==> src/rtl/reg_sequencer.sv <==
// reg_sequencer: power-up/power-down sequencer for N_REG regulators with fault retry and lockout
// Ports:
//    clk        sole clock, rising edge
//    rst_n      asynchronous active-low reset
//    start      level: high requests power-up, low requests power-down
//    error_n    per-regulator ERROR flags, asynchronous, low = fault
//    clr_fault  single-cycle pulse, clears lockout
//    en         registered regulator enables
//    pgood      high only in ON
//    fault      high in BACKOFF and LOCKOUT
//    fault_idx  lowest faulting regulator index, latched
//    retry_cnt  retries consumed since the last clean start
//    state      OFF=0 RAMP=1 ON=2 SHDN=3 BACKOFF=4 LOCKOUT=5
module reg_sequencer #(
   parameter int N_REG         = 4,
   parameter int SETTLE_CYCLES = 1024,
   parameter int DEBOUNCE      = 8,
   parameter int RETRY_CYCLES  = 4096,
   parameter int MAX_RETRY     = 3
) (
   input  logic             clk,
   input  logic             rst_n,
   input  logic             start,
   input  logic [N_REG-1:0] error_n,
   input  logic             clr_fault,
   output logic [N_REG-1:0] en,
   output logic             pgood,
   output logic             fault,
   output logic [2:0]       fault_idx,
   output logic [1:0]       retry_cnt,
   output logic [2:0]       state
);
   typedef enum logic [2:0] {
      OFF     = 3'd0,
      RAMP    = 3'd1,
      ON      = 3'd2,
      SHDN    = 3'd3,
      BACKOFF = 3'd4,
      LOCKOUT = 3'd5
   } state_t;

   // counters run to zero, so loading N-1 gives N-cycle intervals
   localparam logic [15:0] S_LD = 16'(SETTLE_CYCLES - 1);
   localparam logic [15:0] R_LD = 16'(RETRY_CYCLES - 1);
   localparam logic [7:0]  DB   = 8'(DEBOUNCE);
   localparam logic [2:0]  LAST = 3'(N_REG - 1);
   localparam logic [1:0]  MAXR = 2'(MAX_RETRY);

   state_t           st;
   logic [15:0]      cnt;
   logic [2:0]       idx;
   logic             armed;
   logic [N_REG-1:0] s1, s2, flt, mask, hon;
   logic [2:0]       low;

   assign state = st;

   always_ff @(posedge clk or negedge rst_n)
      if (!rst_n) begin
         s1 <= '1;
         s2 <= '1;
      end else begin
         s1 <= error_n;
         s2 <= s1;
      end

   // saturating count of consecutive synchronized-low cycles per flag
   for (genvar i = 0; i < N_REG; i++) begin : g_db
      logic [7:0] dcnt;
      always_ff @(posedge clk or negedge rst_n)
         if (!rst_n) dcnt <= '0;
         else dcnt <= s2[i] ? '0 : (dcnt == DB ? dcnt : dcnt + 8'd1);
      assign flt[i] = dcnt == DB;
   end

   // the regulator currently ramping is ignored until its settle counter expires
   always_comb begin
      mask = (st == RAMP && cnt != '0) ? N_REG'(1) << idx : '0;
      hon  = flt & en & ~mask;
      low  = '0;
      for (int k = N_REG - 1; k >= 0; k--)
         if (hon[k]) low = 3'(k);
   end

   // en is always a contiguous run from bit 0, so shifting right drops the highest enabled regulator
   always_ff @(posedge clk or negedge rst_n)
      if (!rst_n) begin
         st        <= OFF;
         en        <= '0;
         pgood     <= 1'b0;
         fault     <= 1'b0;
         fault_idx <= '0;
         retry_cnt <= '0;
         cnt       <= '0;
         idx       <= '0;
         armed     <= 1'b0;
      end else begin
         armed <= 1'b1;
         cnt   <= cnt != '0 ? cnt - 16'd1 : '0;
         if ((st == RAMP || st == ON || st == SHDN) && |hon) begin
            en        <= '0;
            pgood     <= 1'b0;
            fault_idx <= low;
            if (st == SHDN) st <= OFF;
            else if (retry_cnt < MAXR) begin
               st        <= BACKOFF;
               retry_cnt <= retry_cnt + 2'd1;
               cnt       <= R_LD;
               fault     <= 1'b1;
            end else begin
               st    <= LOCKOUT;
               fault <= 1'b1;
            end
         end else
            case (st)
               OFF:
                  if (start && armed) begin
                     st  <= RAMP;
                     idx <= '0;
                     en  <= N_REG'(1);
                     cnt <= S_LD;
                  end
               RAMP:
                  if (!start) begin
                     st  <= SHDN;
                     en  <= en >> 1;
                     cnt <= S_LD;
                  end else if (cnt == '0) begin
                     cnt <= S_LD;
                     if (idx == LAST) begin
                        st    <= ON;
                        pgood <= 1'b1;
                     end else begin
                        idx <= idx + 3'd1;
                        en  <= (en << 1) | N_REG'(1);
                     end
                  end
               ON:
                  if (!start) begin
                     st    <= SHDN;
                     pgood <= 1'b0;
                     en    <= en >> 1;
                     cnt   <= S_LD;
                  end else if (cnt == '0) retry_cnt <= '0;
               SHDN:
                  if (en == '0) st <= OFF;
                  else if (cnt == '0) begin
                     en  <= en >> 1;
                     cnt <= S_LD;
                  end
               BACKOFF:
                  if (cnt == '0) begin
                     fault <= 1'b0;
                     if (start) begin
                        st  <= RAMP;
                        idx <= '0;
                        en  <= N_REG'(1);
                        cnt <= S_LD;
                     end else st <= OFF;
                  end
               LOCKOUT:
                  if (clr_fault) begin
                     st        <= OFF;
                     retry_cnt <= '0;
                     fault     <= 1'b0;
                  end
               default: st <= OFF;
            endcase
      end
endmodule

==> config.mk <==
export PLATFORM = ihp-sg13g2
export DESIGN_NAME = reg_sequencer
export DESIGN_NICKNAME = d
export VERILOG_FILES = /design/src/rtl/reg_sequencer.sv
export SDC_FILE = /design/constraint.sdc
export NUM_CORES = 1
export LEC_CHECK = 0
export BUFFER_PORTS_ARGS = -buffer_cell sg13g2_buf_2
export CORE_AREA = 30 30 147 150
export CTS_BUF_LIST = sg13g2_buf_4
export DETAILED_ROUTE_END_ITERATION = 6
export DIE_AREA = 0 0 177 180
export PLACE_DENSITY = 0.71
export SLEW_MARGIN = 20
export SYNTH_ARGS = -nofsm -noshare
export SYNTH_HDL_FRONTEND = slang
export SYNTH_SLANG_ARGS = --single-unit
==> constraint.sdc <==
create_clock -name clk -period 2.2 [get_ports clk]
set_clock_uncertainty 0.15 [all_clocks]
set_input_delay 0.44 -clock clk [delete_from_list [all_inputs] [get_ports clk]]
set_output_delay 0.44 -clock clk [all_outputs]
set_load 0.01 [all_outputs]
==> ihp-sg13g2_excerpts/config.mk <==
# Excerpt of ihp-sg13g2/config.mk
# A value set with ?= is a default, which the design's own settings replace.
export DONT_USE_CELLS += \
sg13g2_lgcp_1 \
sg13g2_sighold \
sg13g2_slgcp_1 \
sg13g2_dfrbp_2
export MIN_ROUTING_LAYER    ?= Metal2
export MAX_ROUTING_LAYER    ?= Metal5
==> ihp-sg13g2_excerpts/tech.lef <==
# Excerpt of ihp-sg13g2/lef/sg13g2_tech.lef
LAYER Metal2
  TYPE ROUTING ;
  DIRECTION VERTICAL ;
  PITCH 0.48 ;
  WIDTH 0.20 ;
END Metal2
LAYER Metal3
  TYPE ROUTING ;
  DIRECTION HORIZONTAL ;
  PITCH 0.42 ;
  WIDTH 0.20 ;
END Metal3
LAYER Metal4
  TYPE ROUTING ;
  DIRECTION VERTICAL ;
  PITCH 0.48 ;
  WIDTH 0.20 ;
END Metal4
LAYER Metal5
  TYPE ROUTING ;
  DIRECTION HORIZONTAL ;
  PITCH 0.42 ;
  WIDTH 0.20 ;
END Metal5
# Excerpt of ihp-sg13g2/lef/sg13g2_stdcell.lef
SITE CoreSite
  CLASS CORE ;
  SIZE 0.48 BY 3.78 ;
END CoreSite
==> ihp-sg13g2_excerpts/setRC.tcl <==
# Excerpt of ihp-sg13g2/setRC.tcl
# kohm/um and pF/um, for estimates until the routed wires are extracted.
set_layer_rc -layer Metal2 -resistance 2.53519E-03 -capacitance 1.69121E-04
set_layer_rc -layer Metal3 -resistance 1.54329E-03 -capacitance 1.82832E-04
set_layer_rc -layer Metal4 -resistance 6.31424E-04 -capacitance 1.66454E-04
set_layer_rc -layer Metal5 -resistance 6.84051E-04 -capacitance 8.57431E-05
set_wire_rc -signal -resistance 2.07259E-03 -capacitance 1.73072E-04
set_wire_rc -clock -resistance 2.48603E-03 -capacitance 1.44812E-04
==> ihp-sg13g2_excerpts/cells.lib <==
/* Parts of the Liberty data used for synthesis and timing (excerpt, values as in the source).
   Cells: for some kinds of gate, the type with the most total area after synthesis of the first
   run. It also covers part of the worst setup path after synthesis of the first run. Some of that
   path's arcs have their delay table, with only the index points near the path's slews and loads.
   Where several tables fit an arc's edges, the slowest sets its delay; tables that set no delay on
   this path are left out. The other tables are samples, cut to their first index points. Everything
   else is left out. */
/* ihp-sg13g2/lib/sg13g2_stdcell_typ_1p20V_25C.lib */
library (sg13g2_stdcell_typ_1p20V_25C) {
  delay_model : table_lookup;
  capacitive_load_unit (1,pf);
  leakage_power_unit : "1pW";
  time_unit : "1ns";
  voltage_unit : "1V";
  nom_temperature : 25;
  nom_voltage : 1.2;
  operating_conditions (sg13g2_stdcell_typ_1p20V_25C) {
    process : 1;
    temperature : 25;
    voltage : 1.2;
  }
  lu_table_template (TIMING_DELAY_7x7ds1) {
    variable_1 : input_net_transition;
    variable_2 : total_output_net_capacitance;
  }
  power_lut_template (passive_POWER_7x1ds1) {
    variable_1 : input_transition_time;
  }
  cell (sg13g2_a21o_1) {
    area : 12.7008;
    pin (X) {
      direction : "output";
      function : "((A1*A2)+B1)";
      timing () {
        related_pin : "B1";
        timing_sense : positive_unate;
        timing_type : combinational;
        when : "(A1 * !A2)";
        cell_rise (TIMING_DELAY_7x7ds1) {
          index_1 ("0.0186, 0.0966");
          index_2 ("0.001, 0.0234, 0.039");
          values ( \
            "0.0528939, 0.119182, 0.162454", \
            "0.0869486, 0.154797, 0.198204" \
          );
        }
      }
    }
    pin (A1) {
      direction : "input";
      capacitance : 0.00271758;
    }
    pin (A2) {
      direction : "input";
      capacitance : 0.00280734;
    }
    pin (B1) {
      direction : "input";
      capacitance : 0.00263163;
    }
  }
  cell (sg13g2_a21oi_1) {
    area : 9.072;
    cell_leakage_power : 114.477;
    pin (Y) {
      direction : "output";
      function : "!((A1*A2)+B1)";
    }
    pin (A1) {
      direction : "input";
      capacitance : 0.00301392;
    }
    pin (A2) {
      direction : "input";
      capacitance : 0.00304949;
    }
    pin (B1) {
      direction : "input";
      capacitance : 0.00287829;
    }
  }
  cell (sg13g2_and4_1) {
    area : 14.5152;
    pin (X) {
      direction : "output";
      function : "(A*B*C*D)";
      timing () {
        related_pin : "D";
        timing_sense : positive_unate;
        timing_type : combinational;
        cell_rise (TIMING_DELAY_7x7ds1) {
          index_1 ("0.174, 0.3294");
          index_2 ("0.001, 0.0234");
          values ( \
            "0.188147, 0.272422", \
            "0.219707, 0.306693" \
          );
        }
      }
    }
    pin (A) {
      direction : "input";
      capacitance : 0.00236977;
    }
    pin (B) {
      direction : "input";
      capacitance : 0.00249579;
    }
    pin (C) {
      direction : "input";
      capacitance : 0.00249119;
    }
    pin (D) {
      direction : "input";
      capacitance : 0.00249915;
    }
  }
  cell (sg13g2_dfrbpq_1) {
    area : 48.9888;
    cell_leakage_power : 510.516;
    pin (Q) {
      direction : "output";
      function : "IQ";
      timing () {
        related_pin : "CLK";
        timing_sense : non_unate;
        timing_type : rising_edge;
        cell_fall (TIMING_DELAY_7x7ds1) {
          index_1 ("0.0186, 0.0966");
          index_2 ("0.001, 0.0234, 0.039");
          values ( \
            "0.154285, 0.209118, 0.243731", \
            "0.191894, 0.246853, 0.281603" \
          );
        }
      }
    }
    pin (CLK) {
      direction : "input";
      capacitance : 0.00276968;
      internal_power () {
        rise_power (passive_POWER_7x1ds1) {
          index_1 ("0.0186, 0.0966");
          values ( \
            "0.0110468, 0.0106605" \
          );
        }
      }
    }
    pin (D) {
      direction : "input";
      capacitance : 0.00141962;
    }
    pin (RESET_B) {
      direction : "input";
      capacitance : 0.00508666;
    }
    ff (IQ,IQN) {
      clear : "RESET_B'";
      clocked_on : "CLK";
      next_state : "D";
    }
  }
  cell (sg13g2_nor2_1) {
    area : 7.2576;
    cell_leakage_power : 82.9235;
    pin (Y) {
      direction : "output";
      function : "!(A+B)";
    }
    pin (A) {
      direction : "input";
      capacitance : 0.00304068;
    }
    pin (B) {
      direction : "input";
      capacitance : 0.00291906;
    }
  }
  cell (sg13g2_nor4_2) {
    area : 21.7728;
    pin (Y) {
      direction : "output";
      function : "!(A+B+C+D)";
      timing () {
        related_pin : "D";
        timing_sense : negative_unate;
        timing_type : combinational;
        cell_rise (TIMING_DELAY_7x7ds1) {
          index_1 ("0.0186, 0.0966");
          index_2 ("0.001, 0.0468");
          values ( \
            "0.0622659, 0.339914", \
            "0.0865372, 0.365531" \
          );
        }
      }
    }
    pin (A) {
      direction : "input";
      capacitance : 0.00575888;
    }
    pin (B) {
      direction : "input";
      capacitance : 0.00571716;
    }
    pin (C) {
      direction : "input";
      capacitance : 0.00567206;
    }
    pin (D) {
      direction : "input";
      capacitance : 0.00553397;
    }
  }
  cell (sg13g2_or4_1) {
    area : 14.5152;
    pin (X) {
      direction : "output";
      function : "(A+B+C+D)";
      timing () {
        related_pin : "A";
        timing_sense : positive_unate;
        timing_type : combinational;
        cell_fall (TIMING_DELAY_7x7ds1) {
          index_1 ("0.0186, 0.0966");
          index_2 ("0.001, 0.0234");
          values ( \
            "0.186325, 0.273292", \
            "0.21251, 0.299456" \
          );
        }
      }
    }
    pin (A) {
      direction : "input";
      capacitance : 0.00258785;
    }
    pin (B) {
      direction : "input";
      capacitance : 0.00249715;
    }
    pin (C) {
      direction : "input";
      capacitance : 0.00246439;
    }
    pin (D) {
      direction : "input";
      capacitance : 0.00238229;
    }
  }
}
== Cells and area after synthesis of the first run, for the excerpt's cell types ==
{| class="wikitable"
|+ Instances and area
! cell !! number !! area of all instances (sq um)
|-
| dfrbpq_1 || 73 || 3576.2
|-
| nor2_1 || 69 || 500.8
|-
| a21oi_1 || 35 || 317.5
|-
| or4_1 || 11 || 159.7
|-
| a21o_1 || 6 || 76.2
|-
| nor4_2 || 2 || 43.5
|-
| and4_1 || 1 || 14.5
|-
| types not in the excerpt (28) || 269 || 2681.2
|-
| all cells || 466 || 7369.6
|}

== Slew, load and delay along the worst setup path after synthesis of the first run ==
Ideal clock, no wire load.

* Kind: register to register
* Clock arrival at the launching flip-flop: 0.0000 ns

{| class="wikitable"
|+ Arcs
! cell !! timing arc !! edge in and out !! input slew (ns) !! output load (pF) !! arc delay (ns) !! arrival at the output (ns)
|-
| dfrbpq_1 || CLK->Q || rise->fall || 0.0000 || 0.0175 || 0.1858 || 0.1858
|-
| or4_1 || A->X || fall->fall || 0.0619 || 0.0036 || 0.2107 || 0.3965
|-
| buf_4 || A->X || fall->fall || 0.0438 || 0.0193 || 0.0873 || 0.4838
|-
| or3_1 || B->X || fall->fall || 0.0305 || 0.0036 || 0.1409 || 0.6248
|-
| buf_4 || A->X || fall->fall || 0.0362 || 0.0248 || 0.0874 || 0.7122
|-
| or4_1 || B->X || fall->fall || 0.0342 || 0.0030 || 0.1944 || 0.9066
|-
| a21oi_1 || A2->Y || fall->rise || 0.0422 || 0.0030 || 0.0753 || 0.9819
|-
| nor2_1 || B->Y || rise->fall || 0.0641 || 0.0054 || 0.0472 || 1.0291
|-
| nor4_2 || D->Y || fall->rise || 0.0421 || 0.0158 || 0.1593 || 1.1884
|-
| and4_1 || D->X || rise->rise || 0.1938 || 0.0027 || 0.1986 || 1.3870
|-
| a21o_1 || B1->X || rise->rise || 0.0393 || 0.0014 || 0.0632 || 1.4501
|}

* Arrival time: 1.4501 ns
* Data required time: 1.9329 ns
* Slack: 0.4828 ns

==> reports/qor.yml, run 1 <==
outcome: "finished, violations left"
failed_checks: "max-fanout violations"
grt_util_all_layers_pct: 5.507
core_um2: 13670
avgSynthCellArea_um2: 15.82
htree_levels: 4
place.gp.congestion: 0.5051
vias_per_cell: 6.524
cts_setup_buffers: 0
cap_violations: 0
vias: 3386
startpoint: "cnt[0]"
wl_metal2_um: 6889
synth_cell_types: 35
crit_path_start_kind: "flip-flop"
dpl_cell_area_um2: 7588
whs_ns: 0.04406
finalCritPeriodShare_pct: 91.24
p_leak_uw: 0.3974
fin_crit_ns: 2.007
max_slew_margin_pct: 85.52
clockBufferDepth: 2
synth_comb_area_leader: "simple AND/OR/NAND/NOR gates"
diodes: 0
fin_tns_setup_ns: 0
insertion_delay_ns: 0.29
drive_gt1_share_pct: 9.634
critPathMaxStageDelay_ns: 0.32
wl_um: 12680
nets: 522
muxShareOfSynthArea_pct: 1.723
grt_pass1_wl_um: 20780
slowest_stage: "or4_1"
worst_pin_slew_ns: 0.3631
path_clk_slew_ns: 0.05
post_cts_resized: 0
final_cell_area_um2: 7873
numPortBuffers: 20
dp_cells: 495
numCtsBuffers: 17
wire_per_inst_um: 24.44
mappedNetlistArea_um2: 7370
synth_xor_xnor_area_share_pct: 6.697
crit_path_end_kind: "flip-flop"
regToRegSetupSlack_ns: 0.19
crit_type: "reg2reg"
hp-start: "s1[3]"
crit_chain: "or4_1 -> or3_1 -> nor2_2 -> buf_1 -> a21o_1 -> a21oi_1 -> a22oi_1 -> a21oi_1 -> nand2b_1"
cts_hold_buf: 0
synthSimpleGateAreaFrac_pct: 26.37
synth_ff_type: "dfrbpq_1"
grt_max_degree: 17
cp.required_ns: 2.22
cts_tree: "built"
syn_to_final_growth_pct: 6.819
drc: 0
gr-total-overflow: 0
pin_count: 22
ir_worst_vdd_v: 0.004650
drt_first_pass_iters: 5
postRouteAntennaNets: 0
fmax_mhz: 498.2
drtIter0Drc: 238
worstPathMaxFanout: 8
setup_violations: 0
first_global_vias: 3389
die_x_um: 177
fin_util_pct: 57.60
hpwl_um: 9622
crit_top_cell: "a21oi_1"
synth_compound_gate_area_share_pct: 12.70
ys_warn_count: 1
grt_setup_unrepaired: "false"
taps: 0
route.metal4.wl_um: 617
cts_sinks: 73
p_per_area_nw_per_um2: 453.9
hp-class: "reg2reg"
antenna_found_initial: 0
cp.arrival_ns: 2.03
initial_core_util_pct: 53.92
synth_seq_area_share_pct: 48.53
chipHeight_um: 180
syn_nets: 474
drv_fanout: 1
die_area_um2: 31860
rows: 31
synth-seq-cells: 73
clockRootBuffer: "buf_4"
syn_inst: 466
instances_no_fill: 519
slew_viol_final: 0
regToRegStartpoint: "cnt[0]"
finalHoldViolCount: 0
wl_metal3_um: 5159
==> worst max-delay path, delay by kind of cell, from the launching register on <==
family	cells	cell delay, ns
compound gates	4	0.50
buf+inv	1	0.20
flops	1	0.22
simple gates	4	0.83
==> kinds of logic after synthesis <==
kind of cell | count (synthesis)
XOR/XNOR | 34
other | 2
multiplexers | 7
AO/OA/AOI/OAI | 94
buffers and inverters | 39
AND/OR/NAND/NOR | 217
flip-flops | 73
==> power breakdown <==
part / internal, uW / switching (uW) / total (uW)
sequential: 1990 / 110 / 2100
combinational: 355 / 515 / 870
clock: 291 / 315 / 606
==> worst paths after layout <==
path | end | cells after the start
worst max register to register | state[0] | 9
min in group asynchronous | g_db[3].dcnt[0] | 1
max in group asynchronous | cnt[11] | 3
worst min-delay path | s2[3] | 0
worst max-delay path | state[0] | 9
worst min register to register | s2[3] | 0
==> through the flow <==
step | setup slack (ns) | total power (uW)
finish | 0.1928 | 3573
global route | 0.05332 | 3746
CTS | 0.2126 | 3583
detailed placement | 0.2267 | 2978
global placement | 0.2586 | 2965
floorplan | 0.4828 | 2735
==> area by class of cell <==
type | count | area, um^2
multi-input combinational | 352 | 3500
clock buffer | 17 | 246.8
fill | 740 | 5795
clock inverter | 7 | 38.10
timing repair buffer | 48 | 386.5
inverter | 20 | 110.7
tie | 2 | 14.52
sequential | 73 | 3576
==> synthesized netlist by cell type (all sizes together) (11+ instances only) <==
library cell	instances	area, um^2
inv	20	110.7
dfrbpq	73	3576
a22oi	13	141.0
xnor2	17	246.8
nor3	16	152.4
o21ai	33	299.4
nand3	21	190.5
nor2	72	533.4
xor2	17	246.8
buf	19	168.7
a21oi	40	390.1
or4	11	159.7
nand2b	13	117.9
nor2b	14	127.0
nand2	32	232.2
==> per-layer routing <==
layer | GRT usage [%] | share of wire, %
Metal5 | 0 | 0.13
Metal4 | 0.1088 | 4.9
Metal3 | 8.059 | 41
Metal2 | 14.50 | 54
==> sequential cells by signal, indices dropped and copies added, names as in the netlist <==
signal     count
fault          1
g_db.dcnt     32
en             4
s1             4
cnt           16
pgood          1
idx            3
s2             4
retry_cnt      2
state          3
fault_idx      2
armed          1
==> cells in the final DEF (no fill, tap or decap) <==
master,Yosys,routed
a21o_1,6,6
a21oi_1,35,35
a21oi_2,5,5
a221oi_1,2,2
a22oi_1,13,13
and2_1,10,10
and3_1,3,3
and4_1,1,1
buf_1,11,27
buf_2,5,21
buf_4,3,17
dfrbpq_1,73,73
inv_1,19,26
inv_2,1,1
mux2_1,7,7
nand2_1,32,32
nand2b_1,13,13
nand3_1,21,21
nand3b_1,2,2
nand4_1,8,8
nor2_1,69,69
nor2_2,3,3
nor2b_1,14,14
nor3_1,15,15
nor3_2,1,1
nor4_1,4,4
nor4_2,2,2
o21ai_1,33,33
or2_1,4,4
or3_1,4,4
or4_1,11,11
tiehi,1,1
tielo,1,1
xnor2_1,17,17
xor2_1,17,17
Note: power is estimated with default switching activity, not from simulation.
==> inputs of run 2 (changes only) <==
--- a/config.mk
+++ b/config.mk
@@ -10,7 +10,7 @@
 export CTS_BUF_LIST = sg13g2_buf_4
 export DETAILED_ROUTE_END_ITERATION = 6
 export DIE_AREA = 0 0 177 180
-export PLACE_DENSITY = 0.71
+export PLACE_DENSITY = 0.74
 export SLEW_MARGIN = 20
 export SYNTH_ARGS = -nofsm -noshare
 export SYNTH_HDL_FRONTEND = slang
==> constraint.sdc (replaced) <==
create_clock -name clk -period 1.7 [get_ports clk]
set_clock_uncertainty 0.15 [all_clocks]
set_input_delay 0.34 -clock clk [delete_from_list [all_inputs] [get_ports clk]]
set_output_delay 0.34 -clock clk [all_outputs]
set_load 0.01 [all_outputs]
==> reports/qor.yml, run 2 (same netlist as run 1, synthesis figures left out) <==
cp_top_family: "simple AND/OR/NAND/NOR gates"
htree_levels: 4  # unchanged
worst_pin_slew_ns: 0.2444  # -0.1188 ns
antenna_found_initial: 0  # unchanged
p_per_area_nw_per_um2: 546.3  # +20%
fmax_mhz: 555.5  # +11%
numPortBuffers: 20  # unchanged
cap_violations: 0  # unchanged
pin_count: 22  # unchanged
final_common_cell: "buf_1"
hpwl_um: 10710  # +11%
wire_per_inst_um: 22.95  # -6.1%
nets: 635  # +22%
n_fill_cell: 681  # -8.0%
hp-class: "reg2reg"
ir_worst_vdd_v: 0.006995  # +50%
place.gp.congestion: 0.4848  # -4.0%
diodes: 0  # unchanged
crit_path_start_kind: "flip-flop"
slew_viol_final: 0  # unchanged
finalHoldViolCount: 0  # unchanged
critPathMaxStageDelay_ns: 0.25  # -0.07 ns
drive_gt1_share_pct: 16.41  # +6.8 points
grt_pass1_wl_um: 22620  # +8.8%
fin_util_pct: 65.99  # +8.4 points
grt_util_all_layers_pct: 6.054  # +0.55 points
drc: 0  # unchanged
first_global_vias: 3692  # +8.9%
insertion_delay_ns: 0.30  # about the same
core_um2: 13670  # unchanged
outcome: "finished, violations left"
cts_sinks: 73  # unchanged
dp_cells: 580  # +17%
postRouteAntennaNets: 0  # unchanged
crit_path_end_kind: "flip-flop"
numCtsBuffers: 17  # unchanged
crit_chain: "or4_1 -> or4_1 -> nor2_2 -> a22oi_1 -> and2_1 -> nor4_2 -> buf_2 -> nand3_1 -> o21ai_1"
fin_crit_ns: 1.800  # -0.2070 ns
clockBufferDepth: 2  # unchanged
pre_cts_slack_ns: -0.08168  # -0.3084 ns
drv_fanout: 1  # unchanged
fin_ws_ns: -0.1002  # -0.2930 ns
max_flop_register: "g_db.dcnt"
grt_setup_unrepaired: "true"
final_cell_mix: "buf_1, dfrbpq_1, nor2_1, buf_2, inv_1"
drtIter0Drc: 311  # +31%
rows: 31  # unchanged
clockRootBuffer: "buf_4"
path_clk_slew_ns: 0.05  # about the same
cts_tree: "built"
use_metal3_pct: 8.485  # +0.43 points
p_leak_uw: 0.3390  # -15%
setup_violations: 25  # +25
syn_to_final_growth_pct: 22.38
chipHeight_um: 180  # unchanged
instances_no_fill: 640  # +23%
crit_buf_inv: 1  # unchanged
finalCritPeriodShare_pct: 105.9  # +15 points
taps: 0  # unchanged
vias_per_cell: 6.088  # -6.7%
largest_reg_flops: 32  # unchanged
cp.arrival_ns: 1.81  # -0.22 ns
wl_um: 14690  # +16%
grt.metal4_usage_pct: 0.1224  # +0.014 points
cp.required_ns: 1.71  # -0.51 ns
grt-busiest-layer: "Metal2"
grt_max_degree: 17  # unchanged
drt_first_pass_iters: 4  # -1
slowest_stage: "or4_1"
gr-total-overflow: 0  # unchanged
largestRegisters: "g_db.dcnt x32, cnt x16"
crit_top_cell: "or4_1"
die_area_um2: 31860  # unchanged
worstPathMaxFanout: 6  # -2
use_metal2_pct: 16.40  # +1.9 points
vias: 3896  # +15%
failed_checks: "max-fanout violations, negative setup slack"
max_slew_margin_pct: 90.25  # +4.7 points
crit_type: "reg2reg"
initial_core_util_pct: 53.92  # unchanged
die_x_um: 177  # unchanged
whs_ns: 0.04237  # -0.001697 ns
[run 2: layout make-up]
type / instances / area, um^2 / share of cell area, %
Clock buffer: 17 / 246.8 / 2.736
Tie cell: 2 / 14.52 / 0.1609
Clock inverter: 15 / 81.65 / 0.9053
Inverter: 20 / 110.7 / 1.227
Multi-Input combinational cell: 352 / 3623 / 40.17
Timing Repair Buffer: 161 / 1359 / 15.07
Sequential cell: 73 / 3583 / 39.73
[run 2: path summary, 6_finish.rpt]
path / startpoint / to / slack [ns] / depth (start not counted)
max: cnt[15] / idx[0] / -0.10 / 9
min: s1[3] / s2[3] / 0.04 / 0
max reg2reg: cnt[15] / idx[0] / -0.10 / 9
min reg2reg: s1[3] / s2[3] / 0.04 / 0
max in group asynchronous: rst_n / cnt[0] / 0.85 / 3
min in group asynchronous: rst_n / armed / 0.12 / 1
[run 2: where the power goes]
group | switching (uW) | total, uW | internal [uW]
Combinational | 847 | 1470 | 621
Sequential | 72.3 | 2650 | 2580
Clock | 418 | 808 | 390
Total | 1340 | 4930 | 3590
[run 2: stage by stage]
| stage | cell area (um^2) | power (uW) | setup TNS [ns] |
|---|---|---|---|
| finish | 9019 | 4927 | -0.9659 |
| global route | 9019 | 5170 | -3.860 |
| CTS | 8731 | 4819 | -0.07811 |
| detailed placement | 8243 | 3975 | -0.4400 |
| global placement | 8243 | 3937 | -0.08836 |
| floorplan | 7392 | 3547 | 0 |
[run 2: layer usage]
metal / wire (um) / vias up
Metal2: 8226 / 1731
Metal1: - / 1994
Metal3: 5489 / 167
Metal5: 63 / -
Metal4: 905 / 4
[run 2: what timing repair did]
item / in CTS / in global routing
pin swaps: 7 / 28
setup buffers: 7 / 18
hold endpoints to repair: 4 / 0
resized for setup: 9 / 36
endpoints found under the setup margin: 21 / 31
hold buffers: 4 / 0
